`config.mk`:
```
export PLATFORM = asap7
export DESIGN_NAME = mtable_bist
export DESIGN_NICKNAME = d
export VERILOG_FILES = /design/src/rtl/mtable_pkg.sv /design/src/rtl/mtable_bist.sv
export SDC_FILE = /design/constraint.sdc
export NUM_CORES = 1
export LEC_CHECK = 0
export ABC_CLOCK_PERIOD_IN_PS = 920
export BUFFER_PORTS_ARGS = -buffer_cell BUFx2_ASAP7_75t_R
export CORE_UTILIZATION = 45
export CORNER = WC
export CTS_BUF_LIST = BUFx2_ASAP7_75t_R
export CTS_CLUSTER_DIAMETER = 40
export CTS_CLUSTER_SIZE = 40
export DETAILED_ROUTE_END_ITERATION = 7
export GPL_ROUTABILITY_DRIVEN = 0
export PLACE_DENSITY = 0.68
export SYNTH_ARGS = -nofsm -noshare
export SYNTH_HDL_FRONTEND = slang
export SYNTH_SLANG_ARGS = --single-unit
```
`constraint.sdc`:
```
# times in ps, capacitances in fF
create_clock -name clk -period 920 [get_ports clk]
set_clock_uncertainty 15 [all_clocks]
set_input_delay 138 -clock clk [delete_from_list [all_inputs] [get_ports clk]]
set_output_delay 138 -clock clk [all_outputs]
set_load 3 [all_outputs]
```
`src/rtl/mtable_pkg.sv`:
```
// +----------------------------------------------------------------------------+
// | mtable_pkg : FSM state encoding and reference truth table for mtable_bist   |
// | Rev 1.0                                                                    |
// +----------------------------------------------------------------------------+
`default_nettype none

package mtable_pkg;

    typedef logic [1:0] state_t;

    localparam state_t ST_IDLE  = 2'd0;
    localparam state_t ST_DRIVE = 2'd1;
    localparam state_t ST_CHECK = 2'd2;
    localparam state_t ST_DONE  = 2'd3;

    // z = a ^ c over vec = {a,b,c}
    localparam logic [7:0] MTABLE_EXP = 8'h5A;

endpackage : mtable_pkg

`default_nettype wire

```
`src/rtl/mtable_bist.sv`:
```
// +----------------------------------------------------------------------------+
// | mtable_bist : walks every input vector of the mtable block, checks z, and   |
// | reports error count / pass. Optional MTABLE_BIST_FAIL_CAPTURE_EN records    |
// | the first failing vector. Rev 1.0                                          |
// +----------------------------------------------------------------------------+
`default_nettype none

module mtable_bist
    import mtable_pkg::*;
#(
    parameter int                  N_IN       = 3,
    parameter logic [2**N_IN-1:0]  EXP_TABLE  = MTABLE_EXP,
    parameter int                  SETTLE_CYC = 1
) (
    input  logic             clk,
    input  logic             rst_n,
    input  logic             start_i,
    output logic [N_IN-1:0]  dut_vec_o,
    input  logic             dut_z_i,
    output logic             busy_o,
    output logic             done_o,
    output logic             pass_o,
    output logic [N_IN:0]    err_cnt_o
`ifdef MTABLE_BIST_FAIL_CAPTURE_EN
    ,
    output logic             first_fail_vld_o,
    output logic [N_IN-1:0]  first_fail_vec_o
`endif
);

    localparam int              CW          = (SETTLE_CYC > 1) ? $clog2(SETTLE_CYC) : 1;
    localparam logic [CW-1:0]   SETTLE_LAST = CW'(SETTLE_CYC - 1);
    localparam logic [N_IN-1:0] IDX_LAST    = '1;

    state_t            state_q,  state_d;
    logic [N_IN-1:0]   idx_q,    idx_d;
    logic [CW-1:0]     settle_q, settle_d;
    logic [N_IN:0]     err_q,    err_d;
    logic              pass_q,   pass_d;
    logic              w_mismatch;

`ifdef MTABLE_BIST_FAIL_CAPTURE_EN
    logic              ff_vld_q, ff_vld_d;
    logic [N_IN-1:0]   ff_vec_q, ff_vec_d;
`endif

    assign w_mismatch = (state_q == ST_CHECK) && (dut_z_i != EXP_TABLE[idx_q]);

    always_ff @(posedge clk or negedge rst_n) begin
        if (!rst_n) begin
            state_q  <= ST_IDLE;
            idx_q    <= '0;
            settle_q <= '0;
            err_q    <= '0;
            pass_q   <= 1'b0;
`ifdef MTABLE_BIST_FAIL_CAPTURE_EN
            ff_vld_q <= 1'b0;
            ff_vec_q <= '0;
`endif
        end else begin
            state_q  <= state_d;
            idx_q    <= idx_d;
            settle_q <= settle_d;
            err_q    <= err_d;
            pass_q   <= pass_d;
`ifdef MTABLE_BIST_FAIL_CAPTURE_EN
            ff_vld_q <= ff_vld_d;
            ff_vec_q <= ff_vec_d;
`endif
        end
    end

    always_comb begin
        state_d  = state_q;
        idx_d    = idx_q;
        settle_d = settle_q;
        err_d    = err_q;
        pass_d   = pass_q;
`ifdef MTABLE_BIST_FAIL_CAPTURE_EN
        ff_vld_d = ff_vld_q;
        ff_vec_d = ff_vec_q;
`endif
        case (state_q)
            ST_IDLE: begin
                if (start_i) begin
                    idx_d    = '0;
                    err_d    = '0;
                    pass_d   = 1'b0;
                    settle_d = '0;
                    state_d  = ST_DRIVE;
`ifdef MTABLE_BIST_FAIL_CAPTURE_EN
                    ff_vld_d = 1'b0;
`endif
                end
            end
            ST_DRIVE: begin
                if (settle_q == SETTLE_LAST) begin
                    settle_d = '0;
                    state_d  = ST_CHECK;
                end else begin
                    settle_d = settle_q + CW'(1);
                end
            end
            ST_CHECK: begin
                if (w_mismatch) begin
                    err_d = err_q + (N_IN+1)'(1);
                end
`ifdef MTABLE_BIST_FAIL_CAPTURE_EN
                if (w_mismatch && !ff_vld_q) begin
                    ff_vld_d = 1'b1;
                    ff_vec_d = idx_q;
                end
`endif
                // pass uses the count including this final check
                if (idx_q == IDX_LAST) begin
                    pass_d  = (err_d == '0);
                    state_d = ST_DONE;
                end else begin
                    idx_d   = idx_q + N_IN'(1);
                    state_d = ST_DRIVE;
                end
            end
            ST_DONE: begin
                state_d = ST_IDLE;
            end
            default: begin
                state_d = ST_IDLE;
            end
        endcase
    end

    always_comb begin
        busy_o    = (state_q != ST_IDLE);
        done_o    = (state_q == ST_DONE);
        dut_vec_o = (state_q == ST_IDLE) ? '0 : idx_q;
        pass_o    = pass_q;
        err_cnt_o = err_q;
`ifdef MTABLE_BIST_FAIL_CAPTURE_EN
        first_fail_vld_o = ff_vld_q;
        first_fail_vec_o = ff_vec_q;
`endif
    end

endmodule : mtable_bist

`default_nettype wire

```
After elaboration in Yosys (flattened, before gate mapping)

Memory sizes are Yosys's and may differ from the RTL's.
Cells that the tools add are included.

$add $sub $neg: 3
$lt $le $gt $ge: 1
Equal/unequal tests: 9
Muxes and demuxes: 18
Reduce and logical (&&, ||, !) cells: 11

Operator list:

| kind                                                                         | count |
|---|---|
| 4-bit two-way mux                                                            | 3 |
| 3-bit two-way mux                                                            | 3 |
| 2-bit one-hot mux with 4 select lines                                        | 1 |
| 4-bit one-hot mux with 2 select lines                                        | 1 |
| 2-bit two-way mux                                                            | 3 |
| 2-bit != test, second input constant                                         | 3 |
| 3-bit one-hot mux with 2 select lines                                        | 1 |
| 2-bit AND reduction                                                          | 3 |
| 3-bit AND reduction                                                          | 2 |
| 2-bit nonzero test                                                           | 3 |
| 4-bit by 1-bit adder with 4-bit output, second input constant                | 1 |
| 2-bit == test, second input constant                                         | 2 |
| 4-bit zero test                                                              | 1 |
| 3-bit by 4-bit less-than comparator with 1-bit output, second input constant | 1 |
| 1-bit two-way mux                                                            | 4 |
| 1-bit one-hot mux with 2 select lines                                        | 2 |
| 3-bit by 1-bit adder with 3-bit output, second input constant                | 1 |
| 3-bit == test, second input constant                                         | 1 |
| 2-bit by 1-bit == test with 1-bit output, second input constant              | 1 |
| 2-bit zero test                                                              | 1 |
| 2-bit by 1-bit != test with 1-bit output, second input constant              | 1 |
| 1-bit adder, second input constant                                           | 1 |
| 1-bit logical AND                                                            | 1 |
| 1-bit != test                                                                | 1 |

Register bits: 11
ROM bits: 8
Input port bits: 4
Memories kept: 1

Memory list:

| name            | words | bits a word | read ports | clocked after memory_dff | write ports | RTL line          | source |
|---|---|---|---|---|---|---|---|
| (no name shown) | 8     | 1           | 1          | 0                        | 0           | mtable_bist.sv:47 | `assign w_mismatch = (state_q == ST_CHECK) && (dut_z_i != EXP_TABLE[idx_q]);` |

Depth between registers and ports, before layout

Gate-level depths: netlist of the first run.

Depth after elaboration: 9
Depth in mapped cells: 6
Mapped depth without buffers: 4

Least setup slack after synthesis of the first run

No wires, ideal clock.

Kind: register to output
From: register state_q[0]
To: output dut_vec_o[0]
Data arrival time: 242.7 ps
Setup slack: 524.3 ps
Stages on the path, launching flop included: 4
Buffers on the path: 1
Cells stage by stage: DFFASRHQNx1 BUFx2 AND2x2 NOR2x1

Longest elaborated chain between the ends: 2

RTL lines:

| item                   | RTL line           | source |
|---|---|---|
| start, declared        | mtable_bist.sv:35  | `state_t state_q, state_d;` |
| start signal, assigned | mtable_bist.sv:61  | `state_q <= state_d;` |
| 2-bit zero test        | mtable_bist.sv:135 | `dut_vec_o = (state_q == ST_IDLE) ? '0 : idx_q;` |
| 3-bit two-way mux      | mtable_bist.sv:135 |  |
| end, declared          | mtable_bist.sv:18  | `output logic [N_IN-1:0] dut_vec_o,` |

Every way passes these cells.

Worst setup path in the final report of the first run

Ends and elaborated chain as after synthesis.

==> summary.md, run 1 <==
| Metric | Value |
|---|---|
| Post-CTS setup buffer count | `0` |
| Die area | `roughly 46 um2` |
| Worst-Skew Late Latency | `roughly 58 ps` |
| Synth Instances | `75` |
| Net Sw Power | `0.02785 mW` |
| Main area contributors after synthesis | `DFFASRHQNx1 37%, NOR2x1 8.6%, OA211x2 4.6%, INVx1 3.9%, AND3x1 3.4%` |
| Post-synthesis adder-cell area fraction | `0%` |
| Total wire length | `~190 um` |
| Final hold vios | `0` |
| Leading area contributor after synthesis | `DFFASRHQNx1` |
| Core area | `approximately 22 um2` |
| CTS resizes | `0` |
| Tcrit/Tclk final | `between 50% and 60%` |
| Crit Path Class | `flip-flop to primary output` |
| Final setup viols | `0` |
| First-pass GRT wire length | `316 um` |
| Comb power frac | `a little over half` |
| Simple-Gate Fraction of Synth Area | `25.32%` |
| Clock network power share | `10.5%` |
| DIE WIDTH | `~6.8 um` |
| Share of the synthesized area in the top cell type | `about 37%` |
| TritonRoute pass-1 iters | `2` |
| RSZ-0062 raised after global routing | `no` |
| Final setup TNS | `0 ps` |
| Max Root-Sink Buffers | `2` |
| Complex-gate fraction of the synthesized area | `22.32%` |
| Via density | `a little under 6` |
| Layout area overhead | `19.89%` |
| Max_slew headroom | `45.41%` |
| Int Pwr | `0.02854 mW` |
| Leakage | `121.0 nW` |
| Drt drc | `0` |
| Synth cell types | `27` |
| Pwr dens | `4625 mW/mm2` |
| Pin count of the biggest net entering global routing | `14` |
| Max_cap viols | `0` |
| Sw frac | `49.29%` |
| CTS tree | `done` |
| Hold WS | `63.02 ps` |
| WP data arrival | `around 360 ps` |
| Wire per inst | `1.442 um` |
| H-tree depth | `1` |
| Post-DRT Antenna Nets | `0` |
| Synth warn | `1` |
| Post-synthesis xor/xnor area fraction | `5.007%` |
| Commonest cells in the netlist | `10 x DFFASRHQNx1, 10 x NOR2x1, 9 x INVx1` |
| Die Height | `6.758 um` |
| Post-DP Area | `12.00 um2` |
| Clock Tree Root | `BUFx2` |
| FF+latch count, synth | `10` |
| Nature of the critical path startpoint | `flip-flop` |
| Sequential area share after synthesis | `a little under two fifths` |
| Initial Util | `between 40 and 50%` |
| Final #Nets | `101` |
| Fin. max-slew vios | `0` |
| Primary FF master, synth | `DFFASRHQNx1` |
| Worst-path cell chain | `AND2x2 -> NOR2x1 -> BUFx2` |
| Asr flop ratio synth | `100.0%` |
| Via count | `around 770` |
| Cts bufs inserted | `3` |
| IO Pins | `14` |
| Clk sinks | `10` |
| Synth Area per Inst | `0.1359 um2` |
| Vias in the first global route | `between 700 and 800` |
| IO Port Bufs | `13` |
| Crit Path Max Fanout | `13` |
| ANT cells | `0` |
| Grt ovf | `0` |
| Reg power frac | `between 30% and 40%` |
| Largest stage delay, worst path | `160 ps` |
| GRT Overall Usage | `5.730%` |
| R2R setup slack | `508 ps` |
| Row count | `17` |
| Final instance area | `12.22 um2` |
| Tmin final | `508.3 ps` |
| Final Power | `0.05651 mW` |
| Setup crit end kind | `primary output` |
| Post-Syn Area | `10.19 um2` |
| Least-Margin Pin Slew | `roughly 170 ps` |
| Final Util | `56.66%` |
| Post-detail-place hpwl | `between 100 and 150 um` |
| Slowest-stage cell, CP | `DFFASRHQNx1` |
| Quantity of hold-fixing buffers added after cts | `0` |
| 1st-iter DRT viols | `53` |
| Share of layout cells above drive strength 1 | `31.58%` |
| HP Class | `primary input to asynchronous set/reset pin` |
| Largest family of logic cells by synthesized area | `simple AND/OR/NAND/NOR gates` |
| Req. time, crit path | `767 ps` |
| Status | `completed` |
| Maximum vdd drop | `1.673 mV` |
| Fmax | `approximately 2000 MHz` |
| Worst-path clk slew | `a little under 30 ps` |
-- per-stage QoR --
step	std cells	worst slack, ps
CTS	129	410.2
global route	129	400.1
global placement	126	483.1
finish	129	411.7
floorplan	84	524.3
detailed placement	126	480.0
-- power by group through the flow --
stage | Combinational [mW] | Clock (mW) | Sequential [mW]
5_1_grt | 0.0311 | 0.00632 | 0.0217
3_5_place_dp | 0.0295 | 0 | 0.0214
4_1_cts | 0.0297 | 0.00607 | 0.0211
6_report | 0.0294 | 0.00592 | 0.0212
2_1_floorplan | 0.0308 | 0 | 0.0162
3_3_place_gp | 0.0294 | 0 | 0.0213
-- state kept, by name (all words and copies together), names as in the netlist --
| name | cells |
|---|---|
| pass_o | 1 |
| err_cnt_o | 4 |
| idx_q | 3 |
| state_q | 2 |
-- cells by family after synthesis --
group	Yosys count
XOR/XNOR	3
flip-flops	10
other	1
AO/OA/AOI/OAI	18
buffers and inverters	15
AND/OR/NAND/NOR	28
-- critical path, delay by kind of cell (launching register included) --
family / cells / cell delay [ps]
simple gates: 2 / 96
buf+inv: 1 / 39
flops: 1 / 160
-- cells in the final DEF, fill, tap and decap left out, types with 2 or more instances in the layout --
cell         count
OA211x2          4
OR3x1            3
AND4x1           3
BUFx2           16
AOI22x1          2
DFFASRHQNx1     10
AND2x2           3
XNOR2x1          2
INVx1            9
OR4x1            2
NOR2x1          10
TIEHIx1         10
AO21x1           4
AOI21x1          2
OA21x2           2
AND3x1           4
-- final timing paths --
kind	startpoint	to	depth (start not counted)
min	rst_n	idx_q[1]	1
min in group clk	idx_q[1]	idx_q[1]	1
max in group asynchronous	rst_n	err_cnt_o[1]	1
max	state_q[0]	dut_vec_o[0]	3
min reg2reg	idx_q[1]	idx_q[1]	1
max reg2reg	state_q[0]	pass_o	4
-- area by class of cell --
class / count / area [um2]
fillers: 140 / 9.346
multi-input cells: 49 / 5.365
flip-flops and latches: 10 / 3.791
well taps: 34 / 0.9914
repair buffers: 13 / 0.9477
inverters: 10 / 0.4666
tie cells: 10 / 0.4374
clock buffers: 3 / 0.2187
-- metal layers --
layer	GRT usage (%)	wire length, um
M4	1.636	14
M2	11.69	67
M3	11.21	90
M7	0	0
M5	3.645	13
M6	0	0
No activity file was read; power rests on OpenSTA's default activity.
==> run 2: changes to the inputs <==
--- a/config.mk
+++ b/config.mk
@@ -5,7 +5,7 @@
 export SDC_FILE = /design/constraint.sdc
 export NUM_CORES = 1
 export LEC_CHECK = 0
-export ABC_CLOCK_PERIOD_IN_PS = 920
+export ABC_CLOCK_PERIOD_IN_PS = 460
 export BUFFER_PORTS_ARGS = -buffer_cell BUFx2_ASAP7_75t_R
 export CORE_UTILIZATION = 45
 export CORNER = WC
@@ -14,7 +14,7 @@
 export CTS_CLUSTER_SIZE = 40
 export DETAILED_ROUTE_END_ITERATION = 7
 export GPL_ROUTABILITY_DRIVEN = 0
-export PLACE_DENSITY = 0.68
+export PLACE_DENSITY = 0.7
 export SYNTH_ARGS = -nofsm -noshare
 export SYNTH_HDL_FRONTEND = slang
 export SYNTH_SLANG_ARGS = --single-unit
==> constraint.sdc (replaced) <==
# times in ps, capacitances in fF
create_clock -name clk -period 460 [get_ports clk]
set_clock_uncertainty 15 [all_clocks]
set_input_delay 69 -clock clk [delete_from_list [all_inputs] [get_ports clk]]
set_output_delay 69 -clock clk [all_outputs]
set_load 3 [all_outputs]
==> summary.md, run 2 (synthesized netlist as in run 1, its figures left out) <==
| Metric | Value |
|---|---|
| Status | `completed` |
| Most frequent cells in the layout | `19 x BUFx2, 10 x NOR2x1, 10 x DFFASRHQNx1, 10 x TIEHIx1, 9 x INVx1` |
| Max Root-Sink Buffers | `2 (unchanged)` |
| Layout area overhead | `22.04%` |
| Worst R2R Start | `idx_q[0]` |
| Maximum vdd drop | `3.040 mV (+82%)` |
| Layout Cells excl Fill | `132 (+2.3%)` |
| Max_slew headroom | `63.25% (+18 points)` |
| Commonest non-fill, non-tap cell in the layout | `BUFx2` |
| First-pass GRT wire length | `312 um (-1.3%)` |
| H-tree depth | `1 (unchanged)` |
| R2R setup slack | `82 ps (-427 ps)` |
| Wire per inst | `1.386 um (-3.8%)` |
| ANT cells | `0 (unchanged)` |
| Die Height | `6.758 um (unchanged)` |
| Via count | `754 (-1.6%)` |
| Worst setup path start | `state_q[1]` |
| Leakage | `124.0 nW (+2.4%)` |
| Req. time, crit path | `376 ps (-391 ps)` |
| Max_cap viols | `0 (unchanged)` |
| Pin count of the biggest net entering global routing | `11 (-3)` |
| Final instance area | `12.44 um2 (+1.8%)` |
| Tcrit/Tclk final | `88.69%` |
| IO Port Bufs | `13 (unchanged)` |
| Worst-Skew Late Latency | `58 ps (about the same)` |
| Pwr dens | `9238 mW/mm2 (+100%)` |
| FF-to-FF End | `pass_o` |
| Post-detail-place hpwl | `139.6 um (-2.0%)` |
| Final setup TNS | `0 ps (unchanged)` |
| RSZ-0062 raised after global routing | `no` |
| Nature of the critical path startpoint | `flip-flop` |
| Total wire length | `183 um (-1.6%)` |
| Crit Path Class | `flip-flop to primary output` |
| Tmin final | `408.0 ps` |
| Final setup viols | `0 (unchanged)` |
| Via density | `5.712 (-3.8%)` |
| WP data arrival | `324 ps (-31 ps)` |
| Core area | `21.56 um2 (unchanged)` |
| Setup crit end kind | `primary output` |
| CTS resizes | `0 (unchanged)` |
| Initial Util | `47.26% (unchanged)` |
| Int Pwr | `0.05829 mW (+100%)` |
| R2r worst-path depth | `4 (unchanged)` |
| Fmax | `between 2000 and 2500 MHz` |
| Sw frac | `49.16% (-0.13 points)` |
| Net Sw Power | `0.05647 mW (+100%)` |
| IO Pins | `14 (unchanged)` |
| Drt drc | `0 (unchanged)` |
| Post-DP Area | `12.15 um2 (+1.2%)` |
| Placed cells | `128 (+1.6%)` |
| Final #Nets | `104 (+3.0%)` |
| Comb power frac | `55.8% (+3.7 points)` |
| Clock Tree Root | `BUFx2` |
| Number of flip-flops in the largest register | `4 (unchanged)` |
| Worst-path clk slew | `29 ps (about the same)` |
| CP endpoint | `dut_vec_o[0]` |
| Vias in the first global route | `714 (-4.8%)` |
| CTS tree | `done` |
| Post-DRT Antenna Nets | `0 (unchanged)` |
| Crit Path Max Fanout | `8 (-5)` |
| Cts bufs inserted | `3 (unchanged)` |
| Clock network power share | `10.2% (-0.3 points)` |
| HP Class | `primary input to asynchronous set/reset pin` |
| Final hold vios | `0 (unchanged)` |
| Share of layout cells above drive strength 1 | `33.67% (+2.1 points)` |
| Row count | `17 (unchanged)` |
| 1st-iter DRT viols | `29 (-45%)` |
| Clk sinks | `10 (unchanged)` |
| Grt ovf | `0 (unchanged)` |
| DIE WIDTH | `6.758 um (unchanged)` |
| Reg power frac | `34.0% (-3.4 points)` |
| Least-Margin Pin Slew | `117.6 ps (-57.09 ps)` |
| TritonRoute pass-1 iters | `3 (+1)` |
| Hold WS | `15.49 ps (-47.53 ps)` |
| GRT Overall Usage | `5.647% (-0.083 points)` |
| Die area | `45.67 um2 (unchanged)` |
| Fin. max-slew vios | `0 (unchanged)` |
==> run 2: changes by cell type in the layout (fill, tap and decap cells not counted) <==
| cell | change |
|---|---|
| BUFx2 | +3 |
==> run 2: layer usage <==
metal	track usage [%]	share of wire [%]	vias to the layer above	routed length [um]
M7	0	0	-	0
M6	0	0	0	0
M5	3.645	8.2	0	15
M4	2.021	7.7	14	14
M3	10.11	46	41	85
M2	12.23	37	405	67
M1	-	-	294	-
==> run 2: timing repair <==
action / 4_1_cts / 5_1_grt
endpoints found under the setup margin: 0 / 0
hold buffers: 1 / 0
hold endpoints to repair: 10 / 0
setup buffers: 0 / 0
==> run 2: stage by stage <==
step / total power [mW] / worst slack (ps) / utilization (%)
after floorplan: 0.09383 / 115.4 / -
after global placement: 0.1031 / 89.35 / 56.32
after detailed placement: 0.1028 / 86.12 / 56.32
after CTS: 0.1150 / 52.12 / 57.67
after global routing: 0.1197 / 40.54 / 57.67
final: 0.1149 / 52.01 / 57.67
==> run 2: critical path, cell delays in order (launching register included) <==
cell and delay (ps):
DFFASRHQNx1 133, AND2x2 67, NOR2x1 20, BUFx2 43
==> run 2: worst min-delay path by stage <==
stage	to	depth (start not counted)	from
floorplan	err_cnt_o[0]	0	rst_n
finish	err_cnt_o[1]	2	rst_n
global placement	err_cnt_o[1]	1	rst_n
CTS	err_cnt_o[0]	2	rst_n
global route	err_cnt_o[1]	2	rst_n
detailed placement	err_cnt_o[1]	1	rst_n
==> run 2: area by class of cell <==
type                    instances  area [um2]
repair buffers                 16       1.166
multi-input cells              49       5.365
well taps                      34      0.9914
tie cells                      10      0.4374
clock buffers                   3      0.2187
flip-flops and latches         10       3.791
inverters                      10      0.4666
fillers                       136       9.127
==> run 2: power groups by stage <==
stage / sequential [mW] / clock [mW] / combinational [mW]
after global placement: 0.0393 / 0 / 0.0638
after detailed placement: 0.0393 / 0 / 0.0635
after global routing: 0.0401 / 0.0128 / 0.0668
after CTS: 0.0390 / 0.0119 / 0.0640
final: 0.0391 / 0.0117 / 0.0641
after floorplan: 0.0324 / 0 / 0.0615
==> run 3: changes to the inputs <==
==> constraint.sdc (replaced) <==
# times in ps, capacitances in fF
create_clock -name clk -period 460 [get_ports clk]
set_clock_uncertainty 15 [all_clocks]
set_input_delay 23 -clock clk [delete_from_list [all_inputs] [get_ports clk]]
set_output_delay 23 -clock clk [all_outputs]
set_load 3 [all_outputs]
==> summary.md, run 3 (synthesized netlist as in run 1, its figures left out) <==
| Metric | Value |
|---|---|
| Leakage | `126.8 nW (+2.3%)` |
| Fin. max-slew vios | `0 (unchanged)` |
| H-tree depth | `1 (unchanged)` |
| Final setup TNS | `0 ps (unchanged)` |
| CTS tree | `done` |
| Via density | `5.770 (+1.0%)` |
| Initial Util | `47.26% (unchanged)` |
| GRT Overall Usage | `5.782% (+0.14 points)` |
| Crit Path Max Fanout | `12 (+4)` |
| Final hold vios | `0 (unchanged)` |
| ANT cells | `0 (unchanged)` |
| Total wire length | `189 um (+3.3%)` |
| Tmin final | `376.8 ps (-31.19 ps)` |
| Wire per inst | `1.400 um (+0.98%)` |
| First-pass GRT wire length | `317 um (+1.6%)` |
| 1st-iter DRT viols | `9 (-69%)` |
| Final #Nets | `107 (+2.9%)` |
| Post-DRT Antenna Nets | `0 (unchanged)` |
| Final Power | `0.1148 mW (about the same)` |
| WP data arrival | `339 ps (+15 ps)` |
| Req. time, crit path | `422 ps (+46 ps)` |
| Clk sinks | `10 (unchanged)` |
| Post-detail-place hpwl | `143.9 um (+3.1%)` |
| Max_slew headroom | `64.27% (+1.0 points)` |
| Worst-Skew Late Latency | `57 ps (about the same)` |
| Core area | `21.56 um2 (unchanged)` |
| IO Port Bufs | `13 (unchanged)` |
| TritonRoute pass-1 iters | `2 (-1)` |
| Vias in the first global route | `711 (-0.42%)` |
| Die Height | `6.758 um (unchanged)` |
| RSZ-0062 raised after global routing | `no` |
| Worst-path clk slew | `29 ps (about the same)` |
| Clock Tree Root | `BUFx2` |
| Cts bufs inserted | `3 (unchanged)` |
| Fmax | `2654 MHz (+8.3%)` |
| Filler instances | `126 (-7.4%)` |
| Pin count of the biggest net entering global routing | `13 (+2)` |
| Row count | `17 (unchanged)` |
| Tcrit/Tclk final | `81.91% (-6.8 points)` |
| Number of flip-flops in the largest register | `4 (unchanged)` |
| Share of layout cells above drive strength 1 | `35.64% (+2.0 points)` |
| Max Root-Sink Buffers | `2 (unchanged)` |
| Least-Margin Pin Slew | `114.3 ps (-3.281 ps)` |
| Final setup viols | `0 (unchanged)` |
| Status | `completed` |
| Die area | `45.67 um2 (unchanged)` |
| HP Class | `primary input to asynchronous set/reset pin` |
| Via count | `779 (+3.3%)` |
| Setup crit end kind | `primary output` |
| Crit Path Class | `flip-flop to primary output` |
| Nature of the critical path startpoint | `flip-flop` |
| Commonest non-fill, non-tap cell in the layout | `BUFx2` |
| IO Pins | `14 (unchanged)` |
| Max_cap viols | `0 (unchanged)` |
| Most frequent cells in the layout | `22 x BUFx2, 10 x NOR2x1, 10 x DFFASRHQNx1, 10 x TIEHIx1, 9 x INVx1` |
| Grt ovf | `0 (unchanged)` |
| Pwr dens | `9070 mW/mm2 (-1.8%)` |
| Drt drc | `0 (unchanged)` |
| Layout area overhead | `24.18%` |
| Maximum vdd drop | `3.475 mV (+14%)` |
| DIE WIDTH | `6.758 um (unchanged)` |
-- run 3: cell count changes in the layout (fill, tap and decap cells not counted) --
cell   previous run  this run
BUFx2            19        22
-- run 3: path summary, 6_finish.rpt --
check                           start  slack (ps)            to  cells past startpoint
max                        state_q[0]          83  dut_vec_o[0]                      4
min                             rst_n          16  err_cnt_o[1]                      4
max reg2reg                  idx_q[0]          90        pass_o                      4
min reg2reg                  idx_q[1]          89      idx_q[1]                      1
max in group asynchronous       rst_n         389      idx_q[1]                      4
min in group clk              start_i          22      idx_q[2]                      4
-- run 3: worst max-delay path: stages, from the launching register on --
cell	delay, ps
DFFASRHQNx1	91
BUFx2	66
AND2x2	57
NOR2x1	22
BUFx2	44
-- run 3: power breakdown --
| part | switching [mW] | leakage (nW) | internal (mW) |
|---|---|---|---|
| sequential | 0.0108 | 20.9 | 0.0262 |
| combinational | 0.0388 | 103 | 0.0270 |
| clock | 0.00653 | 2.83 | 0.00521 |
| total | 0.0562 | 127 | 0.0585 |
-- run 3: repair_timing --
action,CTS,global route
hold buffers,4,0
setup buffers,0,0
gates resized for setup,0,0
endpoints found under the hold margin,11,0
-- run 3: layout make-up --
class / count / area [um2] / share of cell area (%)
Sequential cell: 10 / 3.791 / 29.95
Tap cell: 34 / 0.9914 / 7.834
Inverter: 10 / 0.4666 / 3.687
Clock buffer: 3 / 0.2187 / 1.728
Tie cell: 10 / 0.4374 / 3.456
Multi-Input combinational cell: 49 / 5.365 / 42.40
Timing Repair Buffer: 19 / 1.385 / 10.94
-- run 3: metal layers --
metal / share of wire, % / GRT usage [%] / routed length (um) / up-vias
M6: 0 / 0 / 0 / 0
M5: 7.4 / 4.039 / 14 / 0
M2: 37 / 12.15 / 69 / 402
M7: 0 / 0 / 0 / -
M4: 8.5 / 1.925 / 16 / 14
M3: 47 / 10.55 / 89 / 63
M1: - / - / - / 300
-- run 3: through the flow --
step | std cells | hold WS [ps] | util, % | setup slack, ps | area, um2
after global placement | 128 | 16.77 | 56.32 | 97.72 | 12.15
after detailed placement | 128 | 16.51 | 56.32 | 93.38 | 12.15
after CTS | 135 | 14.32 | 58.69 | 80.16 | 12.66
final | 135 | 15.93 | 58.69 | 83.21 | 12.66
after floorplan | 84 | -20.25 | - | 115.4 | 10.59
after global routing | 135 | 16.78 | 58.69 | 68.76 | 12.66
